### src/rtl/arbiter_wrr.sv
// Weighted round-robin arbiter: registered one-hot grant held under valid/ready backpressure.
// An owner keeps the grant for up to w_eff consecutive accepted transfers while it requests.
module arbiter_wrr #(
    parameter int unsigned  N  = 4,
    parameter int unsigned  WW = 4,
    localparam int unsigned IW = $clog2(N)
) (
    input  logic            i_clk,
    input  logic            i_rst,
    input  logic [N-1:0]    i_req,
    input  logic [N*WW-1:0] i_weight,
    input  logic            i_gnt_rdy,
    output logic            o_req,
    output logic [N-1:0]    o_gnt,
    output logic [IW-1:0]   o_gnt_id,
    output logic            o_gnt_vld
);

    typedef enum logic [0:0] {StIdle, StGrant} state_e;

    state_e              state_q, state_d;
    logic [IW-1:0]       gnt_id_q, gnt_id_d;
    logic [IW-1:0]       ptr_q, ptr_d;
    logic [WW-1:0]       credit_q, credit_d;

    logic [N-1:0][WW-1:0] weight_arr;
    logic [IW-1:0]        sel_ptr;
    logic [IW-1:0]        win_id;
    logic [IW-1:0]        cand;
    logic                 found;
    logic [WW-1:0]        win_weight;
    logic [WW-1:0]        reload;

    function automatic logic [IW-1:0] next_idx(input logic [IW-1:0] idx);
        return (idx == IW'(N - 1)) ? '0 : idx + 1'b1;
    endfunction

    // Modulo-N add that stays correct when N is not a power of two.
    function automatic logic [IW-1:0] wrap_add(input logic [IW-1:0] base,
                                               input int unsigned off);
        int unsigned sum;
        sum = 32'(base) + off;
        if (sum >= N) sum -= N;
        return IW'(sum);
    endfunction

    assign o_req      = |i_req;
    assign weight_arr = i_weight;

    // On a quota end the search already starts just past the retiring owner.
    assign sel_ptr = (state_q == StGrant) ? next_idx(gnt_id_q) : ptr_q;

    always_comb begin
        win_id = '0;
        cand   = '0;
        found  = 1'b0;
        for (int unsigned i = 0; i < N; i++) begin
            cand = wrap_add(sel_ptr, i);
            if (!found && i_req[cand]) begin
                found  = 1'b1;
                win_id = cand;
            end
        end
    end

    assign win_weight = weight_arr[win_id];
    assign reload     = (win_weight == '0) ? '0 : win_weight - 1'b1;

    always_ff @(posedge i_clk) begin
        if (i_rst) begin
            state_q  <= StIdle;
            gnt_id_q <= '0;
            ptr_q    <= '0;
            credit_q <= '0;
        end else begin
            state_q  <= state_d;
            gnt_id_q <= gnt_id_d;
            ptr_q    <= ptr_d;
            credit_q <= credit_d;
        end
    end

    always_comb begin
        state_d  = state_q;
        gnt_id_d = gnt_id_q;
        ptr_d    = ptr_q;
        credit_d = credit_q;
        case (state_q)
            StIdle: begin
                if (o_req) begin
                    state_d  = StGrant;
                    gnt_id_d = win_id;
                    credit_d = reload;
                end
            end
            StGrant: begin
                if (i_gnt_rdy) begin
                    if (credit_q != '0 && i_req[gnt_id_q]) begin
                        credit_d = credit_q - 1'b1;
                    end else begin
                        ptr_d = next_idx(gnt_id_q);
                        if (o_req) begin
                            gnt_id_d = win_id;
                            credit_d = reload;
                        end else begin
                            state_d  = StIdle;
                            gnt_id_d = '0;
                            credit_d = '0;
                        end
                    end
                end
            end
            default: state_d = StIdle;
        endcase
    end

    always_comb begin
        o_gnt_vld = (state_q == StGrant);
        o_gnt_id  = gnt_id_q;
        o_gnt     = '0;
        if (state_q == StGrant) o_gnt[gnt_id_q] = 1'b1;
    end

    gnt_onehot_a: assert property (@(posedge i_clk) disable iff (i_rst) $onehot0(o_gnt));

    gnt_hold_a: assert property (@(posedge i_clk) disable iff (i_rst)
        (o_gnt_vld && !i_gnt_rdy) |=> ($stable(o_gnt) && $stable(o_gnt_id) && $stable(credit_q)));

endmodule

### config.mk
export PLATFORM = ihp-sg13g2
export DESIGN_NAME = arbiter_wrr
export DESIGN_NICKNAME = d
export VERILOG_FILES = /design/src/rtl/arbiter_wrr.sv
export SDC_FILE = /design/constraint.sdc
export NUM_CORES = 1
export LEC_CHECK = 0
export ABC_CLOCK_PERIOD_IN_PS = 3130
export BUFFER_PORTS_ARGS = -buffer_cell sg13g2_buf_1
export CORE_AREA = 22 22 85 88
export CTS_CLUSTER_SIZE = 5
export DETAILED_ROUTE_END_ITERATION = 8
export DIE_AREA = 0 0 107 110
export GPL_TIMING_DRIVEN = 0
export SYNTH_ARGS = -nofsm -noshare
export SYNTH_HDL_FRONTEND = slang
export SYNTH_SLANG_ARGS = --single-unit
### constraint.sdc
create_clock -name i_clk -period 3.13 [get_ports i_clk]
set_clock_uncertainty 0.2 [all_clocks]
set_input_delay 0.313 -clock i_clk [delete_from_list [all_inputs] [get_ports i_clk]]
set_output_delay 0.313 -clock i_clk [all_outputs]
set_load 0.02 [all_outputs]
Yosys cells after proc, flatten, opt, wreduce, memory -nomap -nowiden. Cells that the tools add are included.

Register bits after elaboration: 9. Bits of input ports: 23. Output and inout bits: 8.

Add/subtract/negate cells: 10. Magnitude comparators: 11. Eq/ne operators: 4. Multiplexer cells: 43. Bitwise gates (word level): 2. Reduce and logical (&&, ||, !) cells: 14.

Operator list (count): $mux W2 (14); $mux W4 (7); $lt A2 B3 Y1 const B (6); $mux W1 (12); $bmux W1 S2 (5); $ge A3 B3 Y1 const B (3); $bmux W4 S2 (1); $pmux W4 S2 (1); $sub A2 B1 Y2 const B (4); $sub A4 B1 Y4 const B (2); $add A2 B2 Y3 const B (2); $ne A2 B2 Y1 const B (3); $reduce_and A3 Y1 (2); $logic_and A1 B1 Y1 (5); $logic_not A4 Y1 (1); $pmux W2 S2 (1); $reduce_bool A4 Y1 (1); $reduce_or A4 Y1 (1); $add A2 B1 Y3 const B (1); $ge A2 B3 Y1 const B (1); $logic_not A1 Y1 (3); $add A2 B1 Y2 const B (1); $demux W1 S2 (1); $eq A2 B2 Y1 const B (1); 4 further kinds (5).

Logic depth before layout (Yosys ltp). Gate-level depths: netlist of the first run.

Word-level depth: 25. Gate-level depth with buffers: 10. Depth with buffers taken out: 8.

Least setup slack after synthesis of the first run. OpenSTA, ideal clock, no wires.

Kind: flip-flop to flip-flop. Start point: register gnt_id_q[0], in the netlist o_gnt_id[0]. End point: register credit_q[2]. Setup time: 0.119 ns. Arrival: 1.437 ns. Required time: 2.811 ns. Path slack: 1.374 ns. Cell stages (with the launch flop): 11. Buffers on the path: 2. Clock period less this slack: 1.756 ns. Cells stage by stage: dfrbpq_1 buf_8 and2_1 and2_1 o21ai_1 nand4_1 buf_4 mux4_1 or2_1 mux2_1 a21o_1.

Longest elaborated chain between the ends: 25. Elaborated cells on any way between the ends: 53. Those cells by class: add/sub: 9; order compare: 4; eq/ne: 1; mux: 31; reduce/logical: 8.

RTL lines: from (decl) (line 22) `logic [IW-1:0] gnt_id_q, gnt_id_d;`; from (signal assigned) (line 77) `gnt_id_q <= gnt_id_d;`; parallel branches: the longest is 24 deep, another holds $add A2 B1 Y3; $pmux W4 S2 (*) (line 88) `case (state_q)`; to (signal assigned) (line 79) `credit_q <= credit_d;`; to (decl) (line 24) `logic [WW-1:0] credit_q, credit_d;`.

Every way passes the cells marked *. The select of a mux whose other input is x is not followed. A chain may end at the register's enable or synchronous reset.

Worst setup path after layout of the first run.
Start point: register gnt_id_q[1], in the netlist o_gnt_id[1]. End point: register credit_q[2].

Same word-level chain as after synthesis.

==> key figures, run 1 <==
Synth
  – Register area share after synthesis: 28.46%
  – Synth unique cells: 27
  – Cell Area, Synth: 1549 um2
  – Cells after Synth: roughly 110
  – Flops & latches, synth: 9
  – Ys Warns: 1
  – Post-synthesis average cell area: 13.96 um2

Floorplan
  – Initial core utilization: 38.35%
  – Num tapcells: 0
  – DIE HEIGHT: ~110 um
  – Rows: 17
  – Die area: roughly 12000 um2
  – Die width: ~110 um
  – Core ar.: 4041 um2
  – I/O pins: 31

Pwr
  – Total Power: 370.0 uW
  – Pwr/cell area: 198.4 nW/um2
  – Pleak: roughly 140 nW
  – Peak supply drop: 1.208 mV

CTS
  – Post-CTS Setup Inserts: 0
  – # hold bufs at CTS: 0
  – Clk Latency, worst-skew pair: approximately 0.17 ns
  – Longest Clk Path Bufs: 2
  – Clock Sinks: 9
  – Num CTS Buffers: 3
  – CTS root buf: buf_2
  – # resized after CTS: 0
  – Clock H-tree levels: 1
  – Reg clk slew, reported paths: ~0.070 ns
  – CTS tree: done

GRT
  – Initial antenna violation count: 0
  – Aggregate global routing overflow: 0
  – Grt Metal2 use: 10.50%
  – Total Routing Usage GR: 4.421%
  – Routing usage on Metal3: 7.484%
  – First-pass GRT wire length: 5659 um
  – Metal4 Use GR: 0%
  – Most used routing layer: Metal2
  – Largest net degree at the start of global routing: 9
  – Vias in the first global route: 947

Detailed routing
  – DRT Pass-1 Iters: 4
  – 1st-iter DRT viols: 77
  – Post-DR wirelength/cell: 22.92 um
  – Antenna viol nets, final: 0
  – DR vias/cell: 5.799
  – Total number of vias: 893
  – Detailed Route WL: 3530 um
  – Remaining DRCs: 0

Layout
  – Multi-input gate area: 992.5 um2
  – P&R area growth vs syn: 20.37%
  – Share of post-route cells with drive strength above 1: 4.545%
  – Non-Filler Instances: approximately 150
  – FF+latch area: about 440 um2
  – Nets: about 180
  – Fill count: 258
  – ANT cells: 0

STA
  – Max-fanout violation count: 0
  – Unrepaired setup endpoints after global routing: false
  – Setup Viol. Count Final: 0
  – Period utilization: 60.63%
  – Slew Limit Fails: 0
  – Slew @ Worst Pin: roughly 0.29 ns
  – F_max: approximately 530 MHz
  – Final hold vios: 0
  – Total Negative Setup Slacks: 0 ns
  – WHS: 0.07968 ns
  – Crit path time final: 1.898 ns
  – Final setup margin: about 1.2 ns
  – Slew margin rel.: 88.45%

Setup path
  – Crit end category: flop
  – Type of origin of the critical path: flop
  – Critical path type: reg2reg
  – WP data required: 2.99 ns
  – Arrival @ worst endpoint: 1.75 ns
  – Critical-path maximum fanout: 8

Run
  – Max-Cap Viols: 0

Placement
  – Setup WS pre-CTS: 1.213 ns
  – Port Buffers: 29
  – Global placement routability congestion: 0.5693
  – HPWL after DPL: roughly 3000 um
  – Cells after DPL: 150

Hold path
  – Worst Hold Class: in2reg

Run status
  – Status: completed
==> area by class of cell <==
cell class / count / area share, %
Multi-Input combinational cell: 87 / 53.21
Sequential cell: 9 / 23.64
Timing Repair Buffer: 31 / 12.06
Tie cell: 9 / 3.502
Buffer: 5 / 3.210
Inverter: 9 / 2.626
Clock buffer: 3 / 1.459
Clock inverter: 1 / 0.2918
==> worst max-delay path, cell delays in order (launching register included) <==
cell	delay, ns
dfrbpq_1	0.29
xor2_1	0.21
nor3_1	0.08
o21ai_1	0.11
nand4_1	0.13
buf_4	0.13
mux4_1	0.23
or2_1	0.13
mux2_1	0.18
a21o_1	0.11
==> sequential cells by signal, indices dropped and copies added, names as in the netlist <==
register	flops
credit_q	4
o_gnt_vld	1
o_gnt_id	2
ptr_q	2
==> cell families (layout without fill, tap and decap cells) <==
| group | Yosys count | after routing | share of synthesized area [%] |
|---|---|---|---|
| other | 1 | 9 | 0.4684 |
| AND/OR/NAND/NOR | 48 | 48 | 28.10 |
| XOR/XNOR | 2 | 2 | 1.874 |
| multiplexers | 7 | 7 | 14.64 |
| buffers and inverters | 14 | 49 | 7.026 |
| AO/OA/AOI/OAI | 30 | 30 | 19.43 |
| flip-flops | 9 | 9 | 28.46 |
==> cell usage after synthesis, drive strengths merged <==
library cell  number  area (um2)
nand3b             1       12.70
nor2              10       72.58
o21ai             12       108.9
buf                5       59.88
a22oi              2       21.70
and2               7       63.50
nor4               2       21.77
dfrbpq             9       440.9
mux2               2       36.29
xor2               2       29.03
nor3               5       45.36
or2                2       18.14
a21o               1       12.70
a221oi             3       43.55
a21oi             12       114.3
nand2b             5       45.36
tiehi              1       7.258
mux4               5       190.5
nand4              1       10.89
or3                1       14.52
and3               3       38.10
nand2              4       29.03
inv                9       48.99
nor2b              7       63.50
==> path summary, 6_finish.rpt <==
check	startpoint	end	slack [ns]	depth (start not counted)
hold reg to reg	credit_q[3]	credit_q[3]	0.13	2
setup reg to reg	o_gnt_id[1]	credit_q[2]	1.23	9
hold / removal	i_rst	ptr_q[0]	0.08	2
setup / recovery	o_gnt_id[1]	credit_q[2]	1.23	9
==> routing by layer <==
metal   vias up  routed length, um
Metal1      481                  -
Metal2      389               1800
Metal3       23               1636
Metal4        0                 94
Metal5        -                  0
==> cell usage in the layout, fill, tap and decap left out, types with 2 or more instances in the layout <==
cell / n
a21oi_1: 11
a221oi_1: 3
a22oi_1: 2
and2_1: 7
and3_1: 3
buf_1: 34
buf_2: 3
dfrbpq_1: 9
inv_1: 10
mux2_1: 2
mux4_1: 5
nand2_1: 4
nand2b_1: 5
nor2_1: 10
nor2b_1: 7
nor3_1: 5
nor4_1: 2
o21ai_1: 12
or2_1: 2
tiehi: 9
xor2_1: 2
==> report_power, final <==
part	switching [mW]	internal, mW
registers	0.0124	0.175
clock network	0.0296	0.0201
logic	0.0649	0.0678
total	0.107	0.263
==> stage by stage <==
stage	utilization (%)	cell area (um2)
3_5_place_dp	45.35	1833
2_1_floorplan	-	1608
3_3_place_gp	44.99	1818
6_report	46.16	1865
5_1_grt	46.16	1865
4_1_cts	46.16	1865
Power figures use the tool's default switching activity.
==> inputs of run 2 (changes only) <==
ABC_CLOCK_PERIOD_IN_PS = 1550   (was 3130)
PLACE_DENSITY = 0.66   (was not set)
clock period = 1.55 ns   (was 3.13 ns; I/O delays follow)
==> run 2 against run 1 <==
Net effect:
- the run now ends with negative setup slack unresolved
- clock power is 95% higher
- critical path depth stayed put
- critical path type unchanged
- critical endpoint unchanged
- cell count is 11% higher
- wire length is 7.9% higher
- largest power group unchanged
==> key figures, run 2 (synthesis gave the netlist of run 1 again) <==
Run status
  – Status: finished, violations left
  – Failing checks: negative setup slack

Setup path
  – Critical-path maximum fanout: 6 (-2)
  – Critical path type: reg2reg
  – Flop-to-flop setup slack: -0.21 ns (-1.44 ns)
  – Arrival @ worst endpoint: 1.61 ns (-0.14 ns)
  – Reg2reg start: o_gnt_id[1]
  – Worst path slowest cell: mux4_1
  – Crit end category: flop
  – Critical path cell sequence: xor2_1 > and2_1 > o21ai_1 > nand4_1 > buf_4 > mux4_1 > or2_1 > mux2_1 > a21o_1
  – Worst reg2reg path depth: 9 (unchanged)
  – WP data required: 1.40 ns (-1.59 ns)
  – Reg-to-Reg End: credit_q[2]
  – Largest stage delay on the critical path: 0.24 ns (-0.05 ns)
  – Type of origin of the critical path: flop

Detailed routing
  – 1st-iter DRT viols: 81 (+5.2%)
  – Metal4 wire len: 95 um (+1.1%)
  – Total number of vias: 997 (+12%)
  – DR vias/cell: 5.830 (+0.55%)
  – DR WL Metal3: 1714 um (+4.8%)
  – Remaining DRCs: 0 (unchanged)
  – Detailed Route WL: 3808 um (+7.9%)
  – Wl on Metal2: 1985 um (+10%)
  – Post-DR wirelength/cell: 22.27 um (-2.8%)
  – DRT Pass-1 Iters: 4 (unchanged)
  – Antenna viol nets, final: 0 (unchanged)

STA
  – Max-fanout violation count: 0 (unchanged)
  – Crit path time final: 1.761 ns (-0.1365 ns)
  – Final hold vios: 0 (unchanged)
  – F_max: 567.8 MHz (+7.7%)
  – Slew margin rel.: 88.20% (-0.25 points)
  – Total Negative Setup Slacks: -0.7934 ns (-0.7934 ns)
  – Setup Viol. Count Final: 4 (+4)
  – Period utilization: 113.6% (+53 points)
  – Final setup margin: -0.2112 ns (-1.444 ns)
  – Slew Limit Fails: 0 (unchanged)
  – Slew @ Worst Pin: 0.2958 ns (+0.006144 ns)
  – Unrepaired setup endpoints after global routing: true

Layout
  – Most frequent cells in the layout: 47 x buf_1, 12 x o21ai_1, 10 x inv_1, 10 x nor2_1, 10 x a21oi_1
  – P&R area growth vs syn: 30.44%
  – Nets: 195 (+9.6%)
  – ANT cells: 0 (unchanged)
  – Most common cell after layout, fill and taps aside: buf_1
  – Multi-input gate area: 1014 um2 (+2.2%)
  – Finished Cell Area: 2021 um2 (+8.4%)
  – Fill count: 267 (+3.5%)
  – FF+latch area: 446.3 um2 (+1.2%)
  – Share of post-route cells with drive strength above 1: 11.11% (+6.6 points)
  – Top reg by flops: credit_q
  – Max reg flops: 4 (unchanged)

CTS
  – Clock H-tree levels: 1 (unchanged)
  – Clk Latency, worst-skew pair: 0.16 ns (about the same)
  – CTS tree: done
  – Longest Clk Path Bufs: 2 (unchanged)
  – Reg clk slew, reported paths: 0.06 ns (about the same)
  – Clock Sinks: 9 (unchanged)
  – CTS root buf: buf_2
  – Num CTS Buffers: 3 (unchanged)

GRT
  – Largest net degree at the start of global routing: 9 (unchanged)
  – Vias in the first global route: 960 (+1.4%)
  – Initial antenna violation count: 0 (unchanged)
  – Aggregate global routing overflow: 0 (unchanged)
  – First-pass GRT wire length: 5860 um (+3.6%)
  – Total Routing Usage GR: 4.502% (+0.081 points)

Placement
  – Global placement routability congestion: 0.5673 (-0.35%)
  – Cell Area, Placed: 1840 um2 (+0.40%)
  – Setup WS pre-CTS: -0.2800 ns (-1.493 ns)
  – Port Buffers: 29 (unchanged)
  – HPWL after DPL: 2976 um (-0.59%)

Floorplan
  – Rows: 17 (unchanged)
  – Initial core utilization: 38.35% (unchanged)
  – I/O pins: 31 (unchanged)
  – Die width: 107 um (unchanged)
  – DIE HEIGHT: 110 um (unchanged)
  – Die area: 11770 um2 (unchanged)
  – Num tapcells: 0 (unchanged)
  – Core ar.: 4041 um2 (unchanged)

Pwr
  – Peak supply drop: 3.112 mV (+160%)
  – Total Power: 778.8 uW (+110%)
  – Pleak: 129.2 nW (-8.9%)
  – Pwr/cell area: 385.3 nW/um2 (+94%)

Hold path
  – Worst Hold Class: in2reg
  – Hold path start: i_gnt_rdy
  – Hold Path End: o_gnt_vld
  – Hold path depth: 3 (+1)

Run
  – Max-Cap Viols: 0 (unchanged)
==> run 2: changes by cell type in the layout (fill, tap and decap cells not counted), moves of 3 or more <==
cell      previous run  this run
buf_1               34        47
dfrbpq_1             9         6
buf_2                3         6
dfrbpq_2             0         3
==> run 2: timing repair <==
| action | CTS | global route |
|---|---|---|
| setup buffers | 10 | 7 |
| gates resized for setup | 1 | 8 |
| hold endpoints to repair | 1 | 0 |
| pin swaps | 6 | 5 |
| hold buffers | 1 | 0 |
| setup endpoints to repair | 4 | 6 |
==> run 2: critical path, delay by kind of cell (launching register included) <==
family | cells | cell delay (ns)
mux | 2 | 0.40
xor+xnor | 1 | 0.17
flops | 1 | 0.23
simple gates | 3 | 0.34
compound gates | 2 | 0.18
buf+inv | 1 | 0.13
==> run 2: layout make-up <==
type | count | area share [%]
Multi-Input combinational cell | 87 | 50.18
Sequential cell | 9 | 22.08
Timing Repair Buffer | 49 | 18.58
Tie cell | 9 | 3.232
Inverter | 9 | 2.424
Buffer | 4 | 1.885
Clock buffer | 3 | 1.347
Clock inverter | 1 | 0.2693
==> run 2: routing by layer <==
layer	track usage, %	share of wire, %	up-vias
Metal5	0	0.32	-
Metal4	0	2.5	2
Metal3	7.420	45	24
Metal2	10.95	52	454
Metal1	-	-	517
==> run 2: report_power, final <==
part / internal [mW] / switching, mW / total [mW]
registers: 0.356 / 0.0235 / 0.379
logic: 0.156 / 0.147 / 0.303
clock network: 0.0405 / 0.0564 / 0.0971
==> run 2: worst max path at each step <==
stage                      from           to  slack, ns  cells past startpoint
global route        o_gnt_id[1]  credit_q[2]      -0.30                      9
finish              o_gnt_id[1]  credit_q[2]      -0.21                      9
floorplan           o_gnt_id[0]  credit_q[2]      -0.13                     10
global placement    o_gnt_id[0]  credit_q[2]      -0.22                     10
detailed placement  o_gnt_id[0]  credit_q[2]      -0.28                     10
CTS                 o_gnt_id[1]  credit_q[2]      -0.18                      9
==> run 2: metrics by stage <==
stage | util (%) | std cells | hold slack (ns)
final | 50.02 | 171 | 0.04868
after CTS | 48.00 | 164 | 0.03812
after floorplan | - | 119 | 0.08125
after global placement | 45.17 | 148 | 0.1016
after global routing | 50.02 | 171 | 0.04831
after detailed placement | 45.53 | 150 | 0.1056
